**config.mk**
```make
export PLATFORM = asap7
export DESIGN_NAME = mem_port_arbiter
export DESIGN_NICKNAME = d
export VERILOG_FILES = /design/src/rtl/mem_port_arbiter.sv
export SDC_FILE = /design/constraint.sdc
export NUM_CORES = 1
export LEC_CHECK = 0
export BUFFER_PORTS_ARGS = -buffer_cell BUFx2_ASAP7_75t_R
export CAP_MARGIN = 10
export CELL_PAD_IN_SITES_DETAIL_PLACEMENT = 1
export CELL_PAD_IN_SITES_GLOBAL_PLACEMENT = 2
export CORE_MARGIN = 1
export CORE_UTILIZATION = 13
export CORNER = BC
export DETAILED_ROUTE_END_ITERATION = 7
export GPL_ROUTABILITY_DRIVEN = 0
export PLACE_DENSITY = 0.85
export SETUP_SLACK_MARGIN = 20.0
export SLEW_MARGIN = 20
export SYNTH_ARGS = -nofsm -noshare
export SYNTH_HDL_FRONTEND = slang
export SYNTH_SLANG_ARGS = --single-unit
```
**constraint.sdc**
```tcl
# times in ps, capacitances in fF
create_clock -name clk -period 230 [get_ports clk]
set_clock_uncertainty 20 [all_clocks]
set_input_delay 23 -clock clk [delete_from_list [all_inputs] [get_ports clk]]
set_output_delay 23 -clock clk [all_outputs]
set_load 2 [all_outputs]
```
**src/rtl/mem_port_arbiter.sv**
```systemverilog
// Two-requester memory port arbiter: fetch and load/store share one memory port,
// one transaction in flight, data has priority with a starvation bound for fetch.
module mem_port_arbiter #(
    parameter int ADDRESS     = 32,
    parameter int INSTRUCTION = 32,
    parameter int MAX_STARVE  = 4
) (
    input  logic                   clk,
    input  logic                   rst,
    input  logic                   if_req,
    input  logic [ADDRESS-1:0]     if_addr,
    output logic                   if_gnt,
    output logic                   if_rvalid,
    output logic [INSTRUCTION-1:0] if_rdata,
    input  logic                   dm_req,
    input  logic                   dm_we_re,
    input  logic [3:0]             dm_mask,
    input  logic [ADDRESS-1:0]     dm_addr,
    input  logic [INSTRUCTION-1:0] dm_wdata,
    output logic                   dm_gnt,
    output logic                   dm_rvalid,
    output logic [INSTRUCTION-1:0] dm_rdata,
    output logic                   mem_request,
    output logic                   mem_we_re,
    output logic [3:0]             mem_mask,
    output logic [ADDRESS-1:0]     mem_addr,
    output logic [INSTRUCTION-1:0] mem_wdata,
    input  logic                   mem_ready,
    input  logic                   mem_rvalid,
    input  logic [INSTRUCTION-1:0] mem_rdata
);
    localparam int CW = $clog2(MAX_STARVE + 1);

    typedef enum logic {IDLE, BUSY} state_t;
    typedef enum logic [1:0] {OWN_NONE, OWN_IF, OWN_DM} owner_t;

    state_t        state_q, state_d;
    owner_t        owner_q, owner_d;
    logic [CW-1:0] starve_cnt_q, starve_cnt_d;

    logic idle, busy, starve_max, sel_if, sel_dm;

    always_comb begin
        // Outputs are gated by rst so nothing leaks out while reset is held.
        idle       = (state_q == IDLE) && !rst;
        busy       = (state_q == BUSY) && !rst;
        starve_max = (starve_cnt_q == CW'(MAX_STARVE));
        sel_if     = idle & if_req & (~dm_req | starve_max);
        sel_dm     = idle & dm_req & ~sel_if;

        mem_request = sel_if | sel_dm;
        mem_we_re   = 1'b0;
        mem_mask    = 4'b0000;
        mem_addr    = '0;
        mem_wdata   = '0;
        if (sel_if) begin
            mem_mask = 4'b1111;
            mem_addr = if_addr;
        end else if (sel_dm) begin
            mem_we_re = dm_we_re;
            mem_mask  = dm_mask;
            mem_addr  = dm_addr;
            mem_wdata = dm_wdata;
        end

        if_gnt = sel_if & mem_ready;
        dm_gnt = sel_dm & mem_ready;

        if_rvalid = busy & mem_rvalid & (owner_q == OWN_IF);
        dm_rvalid = busy & mem_rvalid & (owner_q == OWN_DM);
        if_rdata  = if_rvalid ? mem_rdata : '0;
        dm_rdata  = dm_rvalid ? mem_rdata : '0;

        state_d      = state_q;
        owner_d      = owner_q;
        starve_cnt_d = starve_cnt_q;
        if (if_gnt) begin
            state_d      = BUSY;
            owner_d      = OWN_IF;
            starve_cnt_d = '0;
        end else if (dm_gnt) begin
            state_d = BUSY;
            owner_d = OWN_DM;
            // Count only grants that actually bypassed a waiting fetch; saturate.
            if (if_req)
                starve_cnt_d = starve_max ? starve_cnt_q : starve_cnt_q + CW'(1);
            else
                starve_cnt_d = '0;
        end
        if (busy && mem_rvalid) begin
            state_d = IDLE;
            owner_d = OWN_NONE;
        end
    end

    always_ff @(posedge clk) begin
        if (rst) begin
            state_q      <= IDLE;
            owner_q      <= OWN_NONE;
            starve_cnt_q <= '0;
        end else begin
            state_q      <= state_d;
            owner_q      <= owner_d;
            starve_cnt_q <= starve_cnt_d;
        end
    end
endmodule

```
==> flow_summary.toml, run 1 <==
[pwr]
powerDensity_nw_per_um2 = 5140
p_leak_nw = 52.3
finalPower_w = 0.000303
vdd_drop_max_uv = 1200

[synth]
yosys.area.top_type_share_pct = 27.9
synth_area_um2 = 21.3
async_reset_ff_share_pct = 0
synth_ff_type = "DFFHQNx1"
synth_warnings = 1
synth.avg_cell_area_um2 = 0.102
synth_nets = 348
synth_seq_cells = 6
yosysUniqueCellTypes = 23
ys_top_cells_by_area = "AND2x2 (28%), AO32x1 (18%), AND3x1 (15%), DFFHQNx1 (8.2%), BUFx6f (5.5%)"
yosysSeqAreaShare_pct = 8.21
syn_inst = 209
synth.most_common_cell = "AND2x2"
yosysTopAreaCell = "AND2x2"
synth_common_cells = "AND2x2 (68), AND3x1 (37), AO32x1 (32), INVx1 (11), BUFx2 (10)"

[sta]
finalCritPeriodShare_pct = 104
min_period_ps = 239
setup_viol = 72
worst_pin_slew_ps = 54.6
rsz0062_at_grt = "yes"
max_freq_mhz = 4180
whs_ps = 2.64
slew_headroom_pct = 82.9
drv_slew = 0
postLayoutSetupSlackWorst_ps = -8.98
hold_violations = 0

[routing]
num_vias = 3680
via_per_inst = 6.07
drt-initial-drc-count = 72
detail-route-antenna-nets = 0
wl_per_cell_um = 2.56
routed_wl_mm = 1.55
dr.pass1.iters = 3
post-route-drc-count = 0

[die]
die_width_um = 14.8
rows = 47
fp.dieH_um = 14.8
start_util_pct = 13.2
core_area_um2 = 162
ios = 277
dieArea_um2 = 219

[clock_network]
cts_root_buffer = "BUFx4"
h-tree-depth = 1
clock_latency_ps = 34
cts_max_path_buffers = 2
numCtsBuffers = 3
cts.sinks = 6
cts_tree = "built"
cts.clk_slew.worst_paths_ps = 9

[grt]
grt_pass1_wl_mm = 1.90
grt_usage_pct = 6.74
grt-ovfl-total = 0
grt_max_degree = 45
grt_pass1_vias = 3540

[setup_path]
critPathArrivalTime_ps = 196
crit_chain = "NAND2x2 > OA31x2 > BUFx4f > AND3x1 > BUFx3"
cp.required_ps = 187
end_kind = "output pin"
crit_family = "flip-flops"
critPathBufInv = 2
rrSetupSlack_ps = 17
cpMaxStageDelayCell = "DFFHQNx2"
setup.worst_path.start_class = "flop"
path_max_fanout = 10
worstSetupPathType = "reg -> out"
slowest_delay_ps = 51

[cells_and_area]
area_growth_pct = 177
fill_cells = 987
drive_above_1_share_pct = 82.4
layout.nets = 653
diodes = 0
utilization_pct = 36.4

[outcome]
outcome = "finished with violations"
violations = "setup timing"

[worst_hold_path]
hold_path.class = "in -> reg"

[placement]
detailed_place_hpwl_mm = 1.04
port-buffer-count = 276
dp_slack_ps = 7.68

[run]
maxCapViolations = 0
-- power breakdown --
group	switching (W)	internal (W)	total (W)	leakage (nW)
combinational	0.0000923	0.000121	0.000213	50.9
clock	0.0000159	0.0000310	0.0000469	0.228
sequential	0.00000117	0.0000416	0.0000428	1.12
-- per-layer routing --
layer / GRT usage (%) / wire (um) / vias up
M1: - / - / 1390
M4: 5.59 / 244 / 109
M3: 12.2 / 678 / 354
M6: 0 / 0 / 0
M2: 13.1 / 524 / 1825
M7: 0 / 0 / -
M5: 2.33 / 106 / 2
-- timing repair --
| action | in CTS | in global routing |
|---|---|---|
| gates resized for setup | 91 | 281 |
| hold buffers | 0 | 0 |
| cloned | 8 | 14 |
| setup endpoints to repair | 137 | 139 |
| pin swaps | 7 | 74 |
| setup buffers | 9 | 9 |
-- cell usage in the layout, fill, tap and decap left out, drive strengths merged --
| cell type | Yosys | routed |
|---|---|---|
| AO21 | 7 | 8 |
| NAND2 | 1 | 1 |
| AND4 | 1 | 1 |
| NOR2 | 2 | 2 |
| NAND3 | 1 | 1 |
| OA21 | 5 | 5 |
| OR3 | 1 | 1 |
| OA31 | 3 | 5 |
| INV | 12 | 12 |
| AO31 | 1 | 1 |
| OA211 | 4 | 4 |
| AND2 | 69 | 69 |
| BUF | 24 | 317 |
| AND5 | 2 | 2 |
| DFFHQN | 6 | 6 |
| AND3 | 38 | 45 |
| AO32 | 32 | 32 |
-- kinds of logic after synthesis --
group,count (synthesis),synth area share [%]
flops,6,8.21
buf+inv,36,13.9
simple gates,115,48.7
compound gates,52,29.2
-- worst min-delay path: stages --
cell,delay (ps)
BUFx2,12
AO21x1,10
INVx1,8
OA21x2,13
-- path summary, 6_finish.rpt --
check / from / endpoint / depth (start not counted)
max: starve_cnt_q[1] / mem_wdata[15] / 5
min: rst / owner_q[0] / 4
max reg2reg: starve_cnt_q[1] / starve_cnt_q[2] / 7
min reg2reg: owner_q[1] / owner_q[1] / 2
-- per-stage QoR --
step / instance area, um2 / cells / setup TNS, ps
after floorplan: 21.3 / 209 / 0
after global placement: 42.8 / 563 / 0
after detailed placement: 42.8 / 563 / 0
after CTS: 47.0 / 583 / -499
after global routing: 58.9 / 606 / -832
final: 58.9 / 606 / -340
-- area by class of cell --
| type | instances | area (um2) | area share (%) |
|---|---|---|---|
| repair buffers | 314 | 31.3 | 53.2 |
| multi-input cells | 177 | 22.2 | 37.7 |
| flip-flops and latches | 6 | 1.79 | 3.04 |
| clock buffers | 3 | 0.306 | 0.519 |
| inverters | 12 | 0.569 | 0.965 |
| well taps | 94 | 2.74 | 4.65 |
-- registers in the layout, indices dropped and copies added, names as in the netlist --
| name | cells |
|---|---|
| state_q | 1 |
| owner_q | 2 |
| starve_cnt_q | 3 |
(Power assumes the default switching activity.)
==> run 2: changes to the inputs <==
- SKIP_LAST_GASP: unset -> 1
==> flow_summary.toml, run 2 (synthesized netlist as in run 1, its figures left out) <==
[cells_and_area]
diodes = 0
drive_above_1_share_pct = 82.4
area_growth_pct = 168
layout.nets = 646
reg_top3 = "starve_cnt_q x3, owner_q x2, state_q x1"
layoutNonFillerInstCount = 599
largest_reg_flops = 3
layout_common_cells = "BUFx2 (193), BUFx6f (76), AND2x4 (60)"
stdcell_area_um2 = 57.1
final_common_cell = "BUFx2"
top_register = "starve_cnt_q"

[sta]
worst_pin_slew_ps = 61.8
postLayoutSetupSlackWorst_ps = -11.5
rsz0062_at_grt = "yes"
tns_ps = -488
max_freq_mhz = 4140
setup_viol = 82
slew_headroom_pct = 80.7
finalCritPeriodShare_pct = 105
drv_slew = 0
min_period_ps = 241
hold_violations = 0

[routing]
m4_length_um = 241
wl_m2_um = 499
wl_m3_um = 634
drt-initial-drc-count = 99
wl_per_cell_um = 2.49
detail-route-antenna-nets = 0
post-route-drc-count = 0
dr.pass1.iters = 4
routed_wl_mm = 1.49
num_vias = 3636
via_per_inst = 6.07

[die]
rows = 47
fp.dieH_um = 14.8
core_area_um2 = 162
dieArea_um2 = 219
start_util_pct = 13.2
die_width_um = 14.8
ios = 277

[setup_path]
crit_chain = "INVx2 > AND3x4 > AND3x4 > BUFx6f > BUFx12f > AND2x2 > BUFx2"
path_max_fanout = 5
critPathArrivalTime_ps = 198
critPathBufInv = 4
rr_startpoint = "starve_cnt_q[1]"
crit_family = "simple AND/OR/NAND/NOR gates"
cpMaxStageDelayCell = "DFFHQNx1"
setup.worst_path.start_class = "flop"
worstSetupPathType = "reg -> out"
slowest_delay_ps = 44
end_kind = "output pin"
critical_path.most_common_cell = "AND3x4"
cp.required_ps = 187
startpoint = "state_q"

[pwr]
p_sw_w = 0.000105
p_sw_share_pct = 36.6
pwr-share-comb_pct = 68.8
p_clk_share_pct = 16.2
p_leak_nw = 49.5
p_int_w = 0.000182
powerDensity_nw_per_um2 = 5040
seqPwrFrac_pct = 14.9
finalPower_w = 0.000288
vdd_drop_max_uv = 1190

[grt]
grt_usage_pct = 6.67
grt-ovfl-total = 0
grt_max_degree = 45
grt_pass1_wl_mm = 1.88
grt_pass1_vias = 3544

[clock_network]
numCtsBuffers = 3
clock_latency_ps = 34
hold_buffers = 0
cts.clk_slew.worst_paths_ps = 9
cts_max_path_buffers = 2
cts_tree = "built"
h-tree-depth = 1
cts_root_buffer = "BUFx4"
cts.sinks = 6

[placement]
placed_cells = 563
dpl_cell_area_um2 = 42.8
port-buffer-count = 276
detailed_place_hpwl_mm = 1.04

[outcome]
violations = "setup timing"
outcome = "finished with violations"

[run]
maxCapViolations = 0

[worst_hold_path]
holdCritStartpoint = "rst"
hold_path.class = "in -> reg"
run 2: path summary, 6_finish.rpt:
| path | endpoint | slack (ps) | depth (start not counted) |
|---|---|---|---|
| worst max-delay path | if_rdata[25] | -11 | 7 |
| worst min-delay path | owner_q[0] | 2 | 4 |
| worst max register to register | starve_cnt_q[2] | 17 | 7 |
| worst min register to register | owner_q[1] | 37 | 2 |
run 2: worst reg2reg max path, delay by kind of cell, from the launching register on:
family	cells	stage delay, ps
AO/OA/AOI/OAI	2	45
flip-flops	1	51
buffers and inverters	3	42
AND/OR/NAND/NOR	2	48
run 2: cell type report:
class | count | area [um2]
Tap cell | 94 | 2.74
Sequential cell | 6 | 1.79
Clock buffer | 3 | 0.306
Fill cell | 987 | 105
Timing Repair Buffer | 312 | 30.2
Multi-Input combinational cell | 172 | 21.4
Inverter | 12 | 0.583
run 2: routing by layer:
layer  up-vias  track usage (%)  part of all wire, %
M7           -                0                    0
M6           0                0                    0
M5           0             2.34                  7.7
M4         113             5.48                   16
M3         348             12.1                   43
M2        1809             13.0                   33
M1        1366                -                    -
run 2: repair_timing:
item                       4_1_cts  5_1_grt
setup endpoints to repair      137      139
setup buffers                    9        5
pin swaps                        7       75
cloned                           8       11
gates resized for setup         37      282
run 2: power by group through the flow:
stage	Clock [W]	Combinational [W]	Sequential (W)
final	0.0000467	0.000198	0.0000430
after global routing	0.0000487	0.000206	0.0000431
after CTS	0.0000469	0.000180	0.0000428
after detailed placement	0	0.000168	0.0000437
after global placement	0	0.000166	0.0000436
after floorplan	0	0.0000806	0.0000436
run 2: stage by stage:
step / setup WS, ps / hold slack, ps / utilization (%)
2_1_floorplan: 32.5 / 20.2 / -
3_3_place_gp: 11.5 / 33.6 / 26.5
3_5_place_dp: 7.68 / 34.8 / 26.5
4_1_cts: -11.3 / 1.78 / 28.5
5_1_grt: -17.4 / 2.31 / 35.3
6_report: -11.5 / 1.76 / 35.3
==> run 3: changes to the inputs <==
- CAP_MARGIN: 10 -> 40
- REMOVE_ABC_BUFFERS: unset -> 1
==> flow_summary.toml, run 3 (synthesized netlist as in run 1, its figures left out) <==
[cells_and_area]
top_register = "starve_cnt_q"
layout.nets = 661
area_growth_pct = 181
diodes = 0
layout_common_cells = "BUFx2 (185), BUFx6f (84), AND2x4 (68)"
drive_above_1_share_pct = 82.5
reg_top3 = "starve_cnt_q x3, owner_q x2, state_q x1"
largest_reg_flops = 3
final_common_cell = "BUFx2"
multiInputGateArea_um2 = 22.3
fill_cells = 1010
regArea_um2 = 1.76

[die]
die_width_um = 14.8
core_area_um2 = 162
fp.dieH_um = 14.8
rows = 47
start_util_pct = 13.2
dieArea_um2 = 219
ios = 277

[sta]
rsz0062_at_grt = "yes"
setup_viol = 121
finalCritPeriodShare_pct = 106
drv_slew = 0
worst_pin_slew_ps = 48.3
postLayoutSetupSlackWorst_ps = -14.1
tns_ps = -693
slew_headroom_pct = 84.9
min_period_ps = 244
max_freq_mhz = 4100
hold_violations = 0

[clock_network]
cts.clk_slew.worst_paths_ps = 9
numCtsBuffers = 3
hold_buffers = 0
h-tree-depth = 1
cts.sinks = 6
cts_root_buffer = "BUFx4"
clock_latency_ps = 34
cts_tree = "built"
cts_max_path_buffers = 2

[routing]
wl_per_cell_um = 2.89
drt-initial-drc-count = 39
via_per_inst = 6.25
num_vias = 3836
post-route-drc-count = 0
routed_wl_mm = 1.78
detail-route-antenna-nets = 0
dr.pass1.iters = 4

[placement]
dp_slack_ps = 7.36
port-buffer-count = 276
detailed_place_hpwl_mm = 1.12

[outcome]
violations = "setup timing"
outcome = "finished with violations"

[pwr]
p_leak_nw = 52.8
powerDensity_nw_per_um2 = 5200
vdd_drop_max_uv = 1810

[setup_path]
end_kind = "output pin"
rrSetupSlack_ps = 10
cp.required_ps = 187
ff2ff_path_depth = 8
path_max_fanout = 7
critPathArrivalTime_ps = 201
rr_endpoint = "starve_cnt_q[1]"
setup.worst_path.start_class = "flop"
rr_startpoint = "starve_cnt_q[0]"
startpoint = "starve_cnt_q[1]"
worstSetupPathType = "reg -> out"

[grt]
grt_usage_pct = 8.53
grt_max_degree = 27
grt_pass1_wl_mm = 2.30
grt-ovfl-total = 0
grt_pass1_vias = 3909

[worst_hold_path]
hold_path_depth = 4
holdCritStartpoint = "rst"
hold_path.class = "in -> reg"
hold_path_end = "state_q"

[run]
maxCapViolations = 0
-- run 3: cell types whose count changed in the layout (fill, tap and decap cells not counted) --
cell	change
AND2x2	-8
OA31x2	-1
AND2x4	+8
BUFx12f	+2
AND3x2	+2
BUFx2	-8
BUFx3	+8
AND3x4	+2
BUFx6f	+8
BUFx4	+3
DFFHQNx2	-2
DFFHQNx1	+2
BUFx4f	-1
-- run 3: critical path, cell delays in order (launching register included) --
cell	delay (ps)
DFFHQNx1	44
BUFx3	19
NAND2x2	9
OA31x2	28
BUFx6f	17
BUFx6f	13
AO32x1	18
BUFx3	14
-- run 3: area by class of cell --
type,count,area share [%]
inverter,12,0.973
multi-input combinational,175,37.2
clock buffer,3,0.511
timing repair buffer,324,53.8
tap,94,4.58
sequential,6,2.94
-- run 3: stage by stage --
stage	total power, W	util [%]	std cells	hold WS (ps)	area (um2)
detailed placement	0.000213	26.6	566	34.9	43.0
CTS	0.000292	33.7	600	0.877	54.5
global route	0.000321	37.0	614	5.37	59.9
floorplan	0.000112	-	185	20.2	18.9
finish	0.000311	37.0	614	2.39	59.9
global placement	0.000212	26.6	566	33.6	43.0
-- run 3: report_power, final --
| group | leakage [nW] | internal, W | switching, W | total, W |
|---|---|---|---|---|
| Combinational | 51.6 | 0.000125 | 0.0000975 | 0.000222 |
| Clock | 0.228 | 0.0000310 | 0.0000151 | 0.0000461 |
| Sequential | 1.03 | 0.0000417 | 0.00000132 | 0.0000430 |
| Total | 52.8 | 0.000197 | 0.000114 | 0.000311 |
-- run 3: routing by layer --
metal	global-route usage [%]	vias up	routed length, um	share of wire [%]
M6	0	0	0	0
M7	0	-	0	0
M1	-	1401	-	-
M3	17.0	391	797	45
M5	1.19	0	50	2.8
M4	8.31	59	354	20
M2	15.2	1985	572	32
-- run 3: worst max path at each step --
stage | slack, ps | end
final | -14 | mem_addr[13]
after global routing | -19 | mem_wdata[18]
after CTS | -14 | mem_addr[4]
after detailed placement | 7 | mem_addr[23]
after global placement | 12 | mem_addr[22]
after floorplan | -5 | mem_mask[0]
-- run 3: repair_timing --
item,CTS,global route
gates resized for setup,238,121
setup buffers,14,7
gates cloned,17,7
endpoints found under the setup margin,138,140
pin swaps,51,48
